`config.mk`:
```
export PLATFORM = ihp-sg13g2
export DESIGN_NAME = memory_arbiter
export DESIGN_NICKNAME = d
export VERILOG_FILES = /design/src/rtl/memory_arbiter.sv
export SDC_FILE = /design/constraint.sdc
export NUM_CORES = 1
export LEC_CHECK = 0
export BUFFER_PORTS_ARGS = -buffer_cell sg13g2_buf_2
export CORE_MARGIN = 25
export CORE_UTILIZATION = 45
export CTS_CLUSTER_DIAMETER = 120
export DETAILED_ROUTE_END_ITERATION = 6
export PLACE_DENSITY = 0.89
export SLEW_MARGIN = 20
export SYNTH_ARGS = -nofsm -noshare
export SYNTH_HDL_FRONTEND = slang
export SYNTH_SLANG_ARGS = --single-unit
```
`constraint.sdc`:
```
create_clock -name clk -period 1 [get_ports clk]
set_input_delay 0.1 -clock clk [delete_from_list [all_inputs] [get_ports clk]]
set_output_delay 0.1 -clock clk [all_outputs]
set_load 0.01 [all_outputs]
```
`src/rtl/memory_arbiter.sv`:
```
// memory_arbiter: two-port round-robin arbiter in front of a single-port
// 256x8 memory. Each port has a valid/ready request channel and a one-entry
// valid/ready response buffer, so a stalled consumer blocks only its own port.

// Per-port one-entry response buffer.
module memory_arbiter_rsp #(
    parameter int DATA_W = 8
) (
    input  logic              clk,
    input  logic              rst_n,
    input  logic              accept_i,    // request granted this cycle
    input  logic              rready_i,    // consumer drains the buffer
    input  logic              we_i,        // granted access is a write
    input  logic [DATA_W-1:0] wdata_i,
    input  logic [DATA_W-1:0] mem_rdata_i,
    output logic              rvalid_o,
    output logic [DATA_W-1:0] rdata_o
);
    logic              rvalid_q, rvalid_d;
    logic [DATA_W-1:0] rdata_q,  rdata_d;

    // Next state: a new accept overrides a drain; a drain alone empties the
    // buffer but keeps the data. Writes answer with the written value so the
    // response is write-first independent of the memory's read timing.
    always_comb begin
        rvalid_d = rvalid_q;
        rdata_d  = rdata_q;
        if (accept_i) begin
            rvalid_d = 1'b1;
            rdata_d  = we_i ? wdata_i : mem_rdata_i;
        end else if (rready_i) begin
            rvalid_d = 1'b0;
        end
    end

    // Buffer registers; reset drops any pending response.
    always_ff @(posedge clk) begin
        if (!rst_n) begin
            rvalid_q <= 1'b0;
            rdata_q  <= '0;
        end else begin
            rvalid_q <= rvalid_d;
            rdata_q  <= rdata_d;
        end
    end

    assign rvalid_o = rvalid_q;
    assign rdata_o  = rdata_q;
endmodule

module memory_arbiter #(
    parameter int ADDR_W = 8,
    parameter int DATA_W = 8
) (
    input  logic              clk,
    input  logic              rst_n,
    // port A
    input  logic              a_valid,
    output logic              a_ready,
    input  logic              a_we,
    input  logic [ADDR_W-1:0] a_addr,
    input  logic [DATA_W-1:0] a_wdata,
    output logic              a_rvalid,
    input  logic              a_rready,
    output logic [DATA_W-1:0] a_rdata,
    // port B
    input  logic              b_valid,
    output logic              b_ready,
    input  logic              b_we,
    input  logic [ADDR_W-1:0] b_addr,
    input  logic [DATA_W-1:0] b_wdata,
    output logic              b_rvalid,
    input  logic              b_rready,
    output logic [DATA_W-1:0] b_rdata,
    // memory
    output logic              mem_we,
    output logic [ADDR_W-1:0] mem_addr,
    output logic [DATA_W-1:0] mem_wdata,
    input  logic [DATA_W-1:0] mem_rdata
);
    localparam int NUM_PORTS = 2;
    localparam int PA = 0;
    localparam int PB = 1;

    typedef enum logic {PORT_A = 1'b0, PORT_B = 1'b1} port_e;

    typedef struct packed {
        logic              we;
        logic [ADDR_W-1:0] addr;
        logic [DATA_W-1:0] wdata;
    } req_t;

    req_t [NUM_PORTS-1:0]             req;
    logic [NUM_PORTS-1:0]             req_vld;
    logic [NUM_PORTS-1:0]             rsp_rdy;
    logic [NUM_PORTS-1:0]             rsp_vld;
    logic [NUM_PORTS-1:0][DATA_W-1:0] rsp_data;
    logic [NUM_PORTS-1:0]             elig;
    logic [NUM_PORTS-1:0]             gnt;
    port_e                            last_grant_q, last_grant_d;

    // Gather the scalar port pins into per-port arrays.
    assign req[PA]     = '{we: a_we, addr: a_addr, wdata: a_wdata};
    assign req[PB]     = '{we: b_we, addr: b_addr, wdata: b_wdata};
    assign req_vld     = {b_valid, a_valid};
    assign rsp_rdy     = {b_rready, a_rready};

    // A port may be granted only if its response slot is free or draining now.
    // Reset masks every request so no access reaches memory during reset.
    assign elig = req_vld & (~rsp_vld | rsp_rdy) & {NUM_PORTS{rst_n}};

    // Round-robin pick: a tie goes to the port that did not win last time;
    // otherwise elig is already zero or one-hot.
    always_comb begin
        gnt = elig;
        if (&elig)
            gnt = (last_grant_q == PORT_B) ? 2'b01 : 2'b10;
    end

    assign a_ready = gnt[PA];
    assign b_ready = gnt[PB];

    // Drive memory from the granted port; park everything at zero when idle.
    always_comb begin
        mem_we    = 1'b0;
        mem_addr  = '0;
        mem_wdata = '0;
        if (gnt[PA]) begin
            mem_we    = req[PA].we;
            mem_addr  = req[PA].addr;
            mem_wdata = req[PA].wdata;
        end else if (gnt[PB]) begin
            mem_we    = req[PB].we;
            mem_addr  = req[PB].addr;
            mem_wdata = req[PB].wdata;
        end
    end

    // Round-robin pointer moves only when something was granted.
    always_comb begin
        last_grant_d = last_grant_q;
        if (gnt[PA]) last_grant_d = PORT_A;
        if (gnt[PB]) last_grant_d = PORT_B;
    end

    // Pointer register; reset to B so A wins the first tie.
    always_ff @(posedge clk) begin
        if (!rst_n) last_grant_q <= PORT_B;
        else        last_grant_q <= last_grant_d;
    end

    // One response buffer per port.
    for (genvar i = 0; i < NUM_PORTS; i++) begin : g_rsp
        memory_arbiter_rsp #(.DATA_W(DATA_W)) u_rsp (
            .clk         (clk),
            .rst_n       (rst_n),
            .accept_i    (gnt[i]),
            .rready_i    (rsp_rdy[i]),
            .we_i        (req[i].we),
            .wdata_i     (req[i].wdata),
            .mem_rdata_i (mem_rdata),
            .rvalid_o    (rsp_vld[i]),
            .rdata_o     (rsp_data[i])
        );
    end

    assign a_rvalid = rsp_vld[PA];
    assign a_rdata  = rsp_data[PA];
    assign b_rvalid = rsp_vld[PB];
    assign b_rdata  = rsp_data[PB];
endmodule

```
; Yosys cells after proc, flatten, opt, wreduce, memory -nomap -nowiden
; Index checks and enable logic that the tools add are counted.
[word_totals]
word_cells = 28
mem_count = 0
output_inout_bits = 37
latchBits = 0
reg_bits = 19
mem_bits_ro = 0
ramBits = 0
input_bits = 48
[op_classes]
n_mul = 0
bitwise = 5
n_shift = 0
eq_ne = 0
add_sub_neg = 0
order_cmp = 0
mux = 14
reduce_logical = 4
div = 0
[ops]
columns = op, n
row1 = 8-bit 2-to-1 mux, 6
row2 = 1-bit 2-to-1 mux, 6
row3 = 2-bit bitwise AND, 2
row4 = 2-bit 2-to-1 mux, 2
row5 = 2-bit nonzero test, 2
row6 = 2-bit inverter, 1
row7 = 2-bit bitwise OR, 1
row8 = 2-bit AND reduction, 1
row9 = 2-bit OR reduction, 1
row10 = 1-bit inverter, 1

; Depth between registers and ports, before layout
; Gate-level depths: netlist of the first run.
[depth]
word_depth = 8
mapped_depth = 6
depth_no_buf = 4

; By module
; From an unflattened synthesis of the first run, not the netlist that was laid out.
[unflattened]
hier_cells = 155
hier_area_um2 = 2361.7
[by_module_without_submodules]
columns = mod, n_inst, cells_per_inst, seq_area_each_um2, area_each_um2
row1 = memory_arbiter_rsp, 2, 49, 440.9, 890.9
row2 = memory_arbiter, 1, 57, 49.0, 580.0

; Worst setup path after synthesis of the first run
; OpenSTA, ideal clock, no wires.
[synth_path]
path_kind = reg-to-output
start = register g_rsp[1].u_rsp.rvalid_q
end = output port mem_addr[3]
stages_incl_launch_ff = 7
path_buffers = 2
required_ns = 0.900
setup_slack_ns = 0.098
t_arrival_ns = 0.802
cell_sequence = dfrbpq_1 > nand2b_2 > a221oi_1 > buf_4 > buf_8 > a22oi_1 > nor2_1
[synth_between]
elab_chain_cells = 8
[synth_lines]
columns = element, line_no
row1 = start: declaration, 19  ; logic rvalid_q, rvalid_d;
row2 = start signal: assignment, 42  ; rvalid_q <= rvalid_d;
row3 = 2-bit inverter *, 110  ; assign elig = req_vld & (~rsp_vld | rsp_rdy) & {NUM_PORTS{rst_n}};
row4 = 2-bit bitwise OR *, 110
row5 = 2-bit bitwise AND * (2 in series), 110
row6 = 2-bit AND reduction, 116  ; if (&elig)
row7 = 2-bit 2-to-1 mux *, 116
row8 = 8-bit 2-to-1 mux, 132  ; end else if (gnt[PB]) begin
row9 = 8-bit 2-to-1 mux *, 128  ; if (gnt[PA]) begin
row10 = end: declaration, 77  ; output logic [ADDR_W-1:0] mem_addr,
; Mark *: on every way between the ends. The rest lies on a longest branch, timed or not.

; Worst setup path in the final report of the first run
[layout_path]
start = register g_rsp[0].u_rsp.rvalid_q
end = output port mem_wdata[7]
[layout_between]
elab_chain_cells = 8
[layout_lines]
columns = element, line_no
row1 = start: declaration, 19
row2 = start signal: assignment, 42
row3 = 2-bit inverter *, 110
row4 = 2-bit bitwise OR *, 110
row5 = 2-bit bitwise AND * (2 in series), 110
row6 = 2-bit AND reduction, 116
row7 = 2-bit 2-to-1 mux *, 116
row8 = 8-bit 2-to-1 mux, 132
row9 = 8-bit 2-to-1 mux *, 128
row10 = end: declaration, 78  ; output logic [DATA_W-1:0] mem_wdata,
; Marked as above.

==> results of run 1 <==
-- worst paths after layout --
kind,endpoint,slack [ns],cells after the start
worst max register to register,g_rsp[0].u_rsp.rdata_o[7]$_SDFFE_PN0P_,-0.17,9
worst min register to register,g_rsp[1].u_rsp.rdata_o[1]$_SDFFE_PN0P_,0.31,2
worst min-delay path,last_grant_q$_SDFFE_PP1P_,0.06,2
worst max-delay path,mem_wdata[7],-0.25,7
-- critical path, stage by stage (launching register included) --
cell      delay [ns]
dfrbpq_2        0.20
buf_1           0.07
a221oi_1        0.19
buf_4           0.17
buf_8           0.08
a22oi_1         0.08
nor2_1          0.07
buf_2           0.10
-- cell type report --
| cell class | instances | area (um2) | share of cell area |
|---|---|---|---|
| Timing Repair Buffer | 133 | 1380 | 0.361 |
| Multi-Input combinational cell | 128 | 1260 | 0.329 |
| Sequential cell | 19 | 936 | 0.245 |
| Tie cell | 19 | 138 | 0.0361 |
| Clock buffer | 5 | 72.6 | 0.0190 |
| Inverter | 6 | 32.7 | 0.00854 |
| Clock inverter | 1 | 5.44 | 0.00142 |
-- synth_stat cells, drive strengths merged --
library cell / count
a21oi: 19
a21o: 1
o21ai: 1
tiehi: 1
nor2: 34
a22oi: 17
nor2b: 17
inv: 6
and2: 19
nand2b: 2
nor3: 16
buf: 15
dfrbpq: 19
a221oi: 2
-- what timing repair did --
action / in CTS / in global routing
endpoints found under the setup margin: 23 / 31
pin swaps: 16 / 5
gates resized for setup: 26 / 11
setup buffers: 17 / 6
-- state kept, by name, summed over array words and instances, names as in the netlist --
signal,flops
g_rsp.u_rsp.rvalid_o,2
g_rsp.u_rsp.rdata_o,16
last_grant_q,1
-- logic make-up after synthesis --
group / synth area share
AOI/OAI and AO/OA: 0.166
DFF: 0.378
other: 0.00295
buffers and inverters: 0.117
and+or+nand+nor: 0.336
-- power by group through the flow --
| stage | clock, mW | sequential, mW | combinational [mW] |
|---|---|---|---|
| final | 0.365 | 1.13 | 0.583 |
| after global routing | 0.402 | 1.13 | 0.631 |
| after CTS | 0.369 | 1.13 | 0.535 |
| after detailed placement | 0 | 1.13 | 0.472 |
| after global placement | 0 | 1.13 | 0.455 |
| after floorplan | 0 | 1.14 | 0.267 |
-- cell usage in the layout, fill, tap and decap left out, types with 2 or more instances in the layout --
| cell | count |
|---|---|
| a22oi_1 | 17 |
| buf_8 | 12 |
| buf_2 | 91 |
| nor3_1 | 4 |
| nor2b_1 | 17 |
| and2_1 | 19 |
| nand2b_2 | 2 |
| buf_1 | 27 |
| dfrbpq_2 | 3 |
| nor2_1 | 31 |
| buf_4 | 7 |
| tiehi | 19 |
| a21oi_1 | 18 |
| nor3_2 | 12 |
| nor2_2 | 3 |
| inv_1 | 7 |
| dfrbpq_1 | 16 |
| a221oi_1 | 2 |
-- metal layers --
metal / global-route usage / wire [um] / vias to the layer above
Metal1: - / - / 852
Metal2: 0.199 / 4640 / 771
Metal3: 0.0981 / 3130 / 79
Metal4: 0.00119 / 363 / 2
Metal5: 0 / 8 / -
-- through the flow --
step	setup slack, ns	area [um2]	utilization	TNS, ns
finish	-0.249	3820	0.725	-5.17
global route	-0.307	3820	0.725	-6.75
CTS	-0.209	3720	0.706	-4.12
detailed placement	-0.0410	3390	0.642	-0.355
global placement	-0.0218	3390	0.642	-0.0303
floorplan	0.0982	2590	-	0
==> flow_summary.json, run 1 <==
{
  "switchingPower_mw": 0.473,
  "drv_fanout": 0,
  "place_congestion": 0.541,
  "reg2reg_from": "g_rsp[0].u_rsp.rvalid_o$_SDFFE_PN0P_",
  "setup_ws_ns": -0.249,
  "drtPass1Iterations": 4,
  "ctsRootBufferMaster": "buf_4",
  "outcome": "finished with violations",
  "ios": 85,
  "grt_max_degree": 9,
  "synth_seq_cells": 19,
  "drt_iter0_drc": 126,
  "instances_no_fill": 311,
  "vias_per_cell": 5.48,
  "clkSlewWorstSetupHoldPaths_ns": 0.04,
  "violations": "negative setup slack",
  "p_leak_nw": 127,
  "pwr-share-seq": 0.543,
  "diodes": 0,
  "fill_cells": 223,
  "finalWirelength_um": 8130,
  "worstMarginPinSlew_ns": 0.189,
  "drc": 0,
  "critPathArrivalTime_ns": 1.15,
  "rsz0062_at_grt": "true",
  "insertion_delay_ns": 0.19,
  "synth_top_area_frac": 0.378,
  "die_y_um": 124,
  "dp.cells": 287,
  "synth_area_um2": 2460,
  "p_total_mw": 2.07,
  "wl_per_cell_um": 26.2,
  "antenna_found_initial": 0,
  "rows": 19,
  "start_kind": "flop",
  "vias": 1704,
  "relSlewSlack": 0.924,
  "die-area_um2": 15400,
  "clock_skew_ns": 0.00520,
  "cts_made_buffers": 5,
  "hold_buffers": 0,
  "setup_viol": 29,
  "numClockSinks": 19,
  "fin_hold_ws_ns": 0.0589,
  "ys_warn_count": 1,
  "drive_gt1_frac": 0.424,
  "sw_frac_of_total": 0.228,
  "avgSynthCellArea_um2": 14.6,
  "synthCells": 169,
  "intPower_mw": 1.60,
  "period_share": 1.25,
  "first_global_vias": 1716,
  "chipWidth_um": 124,
  "crit_fanout": 5,
  "period_minus_slack_ns": 1.25,
  "power_frac_clock": 0.176,
  "dp_hpwl_um": 6350,
  "htree_levels": 2,
  "min_path_type": "in2reg",
  "groute.usage.overall": 0.0716,
  "drv_cap": 0,
  "critPathRequiredTime_ns": 0.90,
  "clock.fmax_ghz": 0.801,
  "slew_viol_final": 0,
  "cts_tree": "built",
  "coreArea_um2": 5270,
  "combPwrFrac": 0.281,
  "overflow": 0,
  "synthTopCellsByArea": "dfrbpq_1 38%, nor2_1 10%, buf_8 7.7%, a22oi_1 7.5%, nor3_2 7.3%",
  "synth_cell_type_count": 17,
  "p_per_area_nw_per_um2": 543,
  "seq_area_frac_synth": 0.378,
  "clockBufferDepth": 2,
  "port-buffer-count": 84,
  "hold_viol": 0,
  "grt_pass1_wl_um": 12100,
  "taps": 0,
  "syn2layout_area_growth_pct": 55.4,
  "yosys.area.top_type": "dfrbpq_1",
  "startpoint": "g_rsp[0].u_rsp.rvalid_o$_SDFFE_PN0P_",
  "ant_nets": 0,
  "vdd_drop_max_mv": 5.03,
  "holdCritStartpoint": "rst_n",
  "end_kind": "output port",
  "final_nets": 360,
  "setup.worst_path.class": "reg2out",
  "initial_core_util": 0.466
}
Power figures use the tool's default switching activity.
==> run 2: changes to the inputs <==
==> constraint.sdc (replaced) <==
create_clock -name clk -period 1 [get_ports clk]
set_input_delay 0.15 -clock clk [delete_from_list [all_inputs] [get_ports clk]]
set_output_delay 0.15 -clock clk [all_outputs]
set_load 0.01 [all_outputs]
==> flow_summary.json, run 2 (synthesis results as in run 1) <==
{
  "groute.usage.overall": 0.0676,
  "drc": 0,
  "rrSetupSlack_ns": -0.07,
  "htree_levels": 2,
  "cts_tree": "built",
  "die-area_um2": 15400,
  "wl_per_cell_um": 25.4,
  "p_per_area_nw_per_um2": 543,
  "antenna_found_initial": 0,
  "wl_metal4_um": 228,
  "overflow": 0,
  "p_leak_nw": 125,
  "drive_gt1_frac": 0.436,
  "first_global_vias": 1631,
  "chipWidth_um": 124,
  "setup_viol": 25,
  "worstMarginPinSlew_ns": 0.200,
  "vdd_drop_max_mv": 4.33,
  "clock_skew_ns": 0.00585,
  "diodes": 0,
  "vias_per_cell": 5.20,
  "wirelength_metal2_um": 4540,
  "instances_no_fill": 305,
  "p_total_mw": 2.05,
  "end_kind": "output port",
  "cp_num_buf_inv": 3,
  "min_path_type": "in2reg",
  "crit_fanout": 5,
  "syn2layout_area_growth_pct": 53.7,
  "fin_hold_ws_ns": 0.106,
  "hold_buffers": 0,
  "cts_made_buffers": 5,
  "cp_top_family": "buffers and inverters",
  "die_y_um": 124,
  "ios": 85,
  "final_nets": 354,
  "final_cell_mix": "92 x buf_2, 32 x nor2_1, 20 x buf_1",
  "utilization": 0.717,
  "violations": "negative setup slack",
  "setup_ws_ns": -0.279,
  "ant_nets": 0,
  "grt_max_degree": 9,
  "numClockSinks": 19,
  "path_common_cell": "buf_2",
  "setup-tns-final_ns": -4.86,
  "drtPass1Iterations": 4,
  "r2r_cells": 8,
  "reg2reg_from": "last_grant_q$_SDFFE_PP1P_",
  "rsz0062_at_grt": "true",
  "port-buffer-count": 84,
  "clockBufferDepth": 2,
  "period_minus_slack_ns": 1.28,
  "start_kind": "flop",
  "setup.worst_path.class": "reg2out",
  "drt_iter0_drc": 73,
  "crit_chain": "nand2b_2, a221oi_1, buf_2, buf_2, a22oi_1, nor2_2, buf_2",
  "clock.fmax_ghz": 0.782,
  "slowest_stage": "dfrbpq_2",
  "dp.cells": 292,
  "critPathArrivalTime_ns": 1.13,
  "outcome": "finished with violations",
  "critPathRequiredTime_ns": 0.85,
  "largest_reg_flops": 16,
  "startpoint": "g_rsp[1].u_rsp.rvalid_o$_SDFFE_PN0P_",
  "dp_hpwl_um": 6230,
  "insertion_delay_ns": 0.19,
  "rows": 19,
  "finalWirelength_um": 7740,
  "place_congestion": 0.554,
  "grt_pass1_wl_um": 11500,
  "ctsRootBufferMaster": "buf_4",
  "coreArea_um2": 5270,
  "fill_cells": 251,
  "hold_viol": 0,
  "drv_cap": 0,
  "initial_core_util": 0.466,
  "drv_fanout": 0,
  "vias": 1587,
  "worst-path-stages": 7,
  "layout_commonest_cell": "buf_2",
  "relSlewSlack": 0.920,
  "setup.worst_path.end": "mem_we",
  "slew_viol_final": 0,
  "r2r_end": "g_rsp[1].u_rsp.rdata_o[0]$_SDFFE_PN0P_",
  "taps": 0,
  "wl_metal3_um": 2970,
  "critical_path.max_stage_delay_ns": 0.20,
  "period_share": 1.28,
  "clkSlewWorstSetupHoldPaths_ns": 0.04
}
-- run 2: cell types whose count changed in the layout (fill, tap and decap cells not counted), sizes merged --
cell and delta:
buf -6
-- run 2: final cells by class --
class	instances	area, um2	share of cell area
repair buffers	127	1340	0.354
multi-input cells	128	1260	0.333
flip-flops and latches	19	936	0.248
tie cells	19	138	0.0365
clock buffers	5	72.6	0.0192
inverters	6	34.5	0.00912
clock inverters	1	5.44	0.00144
-- run 2: power by group --
group	switching [mW]	internal, mW	total [mW]
logic	0.260	0.310	0.570
registers	0.0225	1.10	1.13
clock network	0.170	0.187	0.356
total	0.452	1.60	2.05
-- run 2: worst min path at each step --
stage	slack [ns]	cells after the start	from	endpoint
6_report	0.11	2	rst_n	last_grant_q$_SDFFE_PP1P_
5_1_grt	0.11	2	rst_n	last_grant_q$_SDFFE_PP1P_
4_1_cts	0.10	2	rst_n	last_grant_q$_SDFFE_PP1P_
3_5_place_dp	0.30	2	rst_n	last_grant_q$_SDFFE_PP1P_
3_3_place_gp	0.30	2	rst_n	last_grant_q$_SDFFE_PP1P_
2_1_floorplan	0.22	1	rst_n	last_grant_q$_SDFFE_PP1P_
-- run 2: metrics by stage --
stage	area, um2	setup WS (ns)
after floorplan	2590	0.0482
after global placement	3420	-0.0892
after detailed placement	3420	-0.169
after CTS	3630	-0.272
after global routing	3780	-0.367
final	3780	-0.279
-- run 2: repair_timing --
| action | CTS | global route |
|---|---|---|
| pin swaps | 16 | 9 |
| setup endpoints to repair | 28 | 35 |
| setup buffers | 5 | 3 |
| endpoints found under the hold margin | 0 | 0 |
| gates resized for setup | 15 | 18 |
-- run 2: per-layer routing --
| metal | share of wire | track usage |
|---|---|---|
| Metal5 | 0 | 0 |
| Metal4 | 0.029 | 0.00179 |
| Metal3 | 0.38 | 0.0961 |
| Metal2 | 0.59 | 0.183 |
==> run 3: changes to the inputs <==
- CORE_UTILIZATION: 45 -> 30
- HOLD_SLACK_MARGIN: unset -> 0.1
- PLACE_DENSITY: 0.89 -> 0.66
==> flow_summary.json, run 3 (synthesis results as in run 1) <==
{
  "outcome": "finished with violations",
  "violations": "negative setup slack",
  "r2r_cells": 8,
  "r2r_end": "g_rsp[0].u_rsp.rdata_o[5]$_SDFFE_PN0P_",
  "layout_commonest_cell": "buf_2",
  "vias": 1642,
  "holdPathEnd": "last_grant_q$_SDFFE_PP1P_",
  "rrSetupSlack_ns": -0.05,
  "coreArea_um2": 7800,
  "drt_iter0_drc": 125,
  "taps": 0,
  "rsz0062_at_grt": "true",
  "critPathArrivalTime_ns": 1.09,
  "finalWirelength_um": 7900,
  "p_per_area_nw_per_um2": 526,
  "worstMarginPinSlew_ns": 0.213,
  "wl_metal4_um": 256,
  "setup.worst_path.class": "reg2out",
  "first_global_vias": 1621,
  "highest_layer": "Metal4",
  "crit_fanout": 8,
  "drv_fanout": 0,
  "relSlewSlack": 0.915,
  "vdd_drop_max_mv": 6.08,
  "htree_levels": 2,
  "final_nets": 368,
  "setup-tns-final_ns": -4.56,
  "end_kind": "output port",
  "place_ws_ns": -0.105,
  "wirelength_metal2_um": 4730,
  "setup_ws_ns": -0.243,
  "cts_made_buffers": 5,
  "place_congestion": 0.511,
  "chipWidth_um": 141,
  "holdCritStartpoint": "b_valid",
  "ctsRootBufferMaster": "buf_4",
  "antenna_found_initial": 0,
  "setup_viol": 30,
  "wl_per_cell_um": 24.8,
  "dp_hpwl_um": 6510,
  "p_leak_nw": 267,
  "critPathRequiredTime_ns": 0.85,
  "die-area_um2": 19800,
  "hold_viol": 0,
  "die_y_um": 141,
  "ant_nets": 0,
  "reg2reg_from": "g_rsp[1].u_rsp.rvalid_o$_SDFFE_PN0P_",
  "syn2layout_area_growth_pct": 61.9,
  "clock.fmax_ghz": 0.804,
  "vias_per_cell": 5.15,
  "diodes": 0,
  "utilization": 0.511,
  "drc": 0,
  "grt_max_degree": 9,
  "drtPass1Iterations": 4,
  "grt_pass1_wl_um": 11400,
  "final_cell_mix": "95 x buf_2, 31 x nor2_1, 25 x buf_1",
  "clockBufferDepth": 2,
  "fin_hold_ws_ns": 0.241,
  "period_share": 1.24,
  "drive_gt1_frac": 0.455,
  "overflow": 0,
  "fill_cells": 475,
  "cts_tree": "built",
  "min_path_type": "in2reg",
  "ios": 85,
  "clock_skew_ns": 0.00323,
  "rows": 23,
  "wl_metal3_um": 2920,
  "min_path_cells": 4,
  "slew_viol_final": 0,
  "start_kind": "flop",
  "largest_reg_flops": 16,
  "clkSlewWorstSetupHoldPaths_ns": 0.04,
  "groute.usage.overall": 0.0540,
  "insertion_delay_ns": 0.19,
  "initial_core_util": 0.315,
  "drv_cap": 0,
  "period_minus_slack_ns": 1.24,
  "numClockSinks": 19,
  "port-buffer-count": 84
}
## run 3: how the worst max path moves through the flow
stage / from / end / slack, ns / depth (start not counted)
after floorplan: g_rsp[1].u_rsp.rvalid_o$_SDFFE_PN0P_ / mem_addr[3] / 0.05 / 6
final: g_rsp[1].u_rsp.rvalid_o$_SDFFE_PN0P_ / mem_addr[2] / -0.24 / 7
after detailed placement: a_rready / g_rsp[1].u_rsp.rdata_o[0]$_SDFFE_PN0P_ / -0.10 / 8
after global placement: b_rready / mem_wdata[3] / -0.09 / 8
after CTS: last_grant_q$_SDFFE_PP1P_ / mem_addr[2] / -0.26 / 7
after global routing: g_rsp[1].u_rsp.rvalid_o$_SDFFE_PN0P_ / mem_wdata[6] / -0.35 / 7
## run 3: cell type report
cell class,count,area [um2],share of cell area
Timing Repair Buffer,141,1520,0.381
Multi-Input combinational cell,128,1280,0.321
Sequential cell,19,936,0.235
Tie cell,19,138,0.0346
Clock buffer,5,72.6,0.0182
Inverter,6,34.5,0.00865
Clock inverter,1,5.44,0.00137
## run 3: per-layer routing
metal   global-route usage  vias to the layer above
Metal1                   -                      868
Metal2               0.153                      729
Metal3              0.0729                       45
Metal4                   0                        0
Metal5                   0                        -
## run 3: power breakdown
| part | switching, mW | internal [mW] |
|---|---|---|
| clock network | 0.179 | 0.187 |
| registers | 0.0239 | 1.10 |
| logic | 0.264 | 0.339 |
## run 3: through the flow
| step | instance area (um2) | power (mW) | cells |
|---|---|---|---|
| 6_report | 3980 | 2.10 | 319 |
| 5_1_grt | 3980 | 2.21 | 319 |
| 4_1_cts | 3860 | 2.06 | 322 |
| 3_5_place_dp | 3510 | 1.63 | 295 |
| 3_3_place_gp | 3510 | 1.62 | 295 |
| 2_1_floorplan | 2590 | 1.41 | 187 |
## run 3: repair_timing
| item | in CTS | in global routing |
|---|---|---|
| hold buffers | 1 | 0 |
| pin swaps | 13 | 17 |
| hold endpoints to repair | 1 | 0 |
| gates resized for setup | 16 | 25 |
| setup buffers | 20 | 7 |
| endpoints found under the setup margin | 32 | 37 |
## run 3: worst max-delay path, cell delays in order, from the launching register on
cell,delay (ns)
dfrbpq_2,0.21
nand2b_2,0.06
a221oi_1,0.17
buf_2,0.14
buf_8,0.09
a22oi_1,0.06
nor2_1,0.08
buf_2,0.10
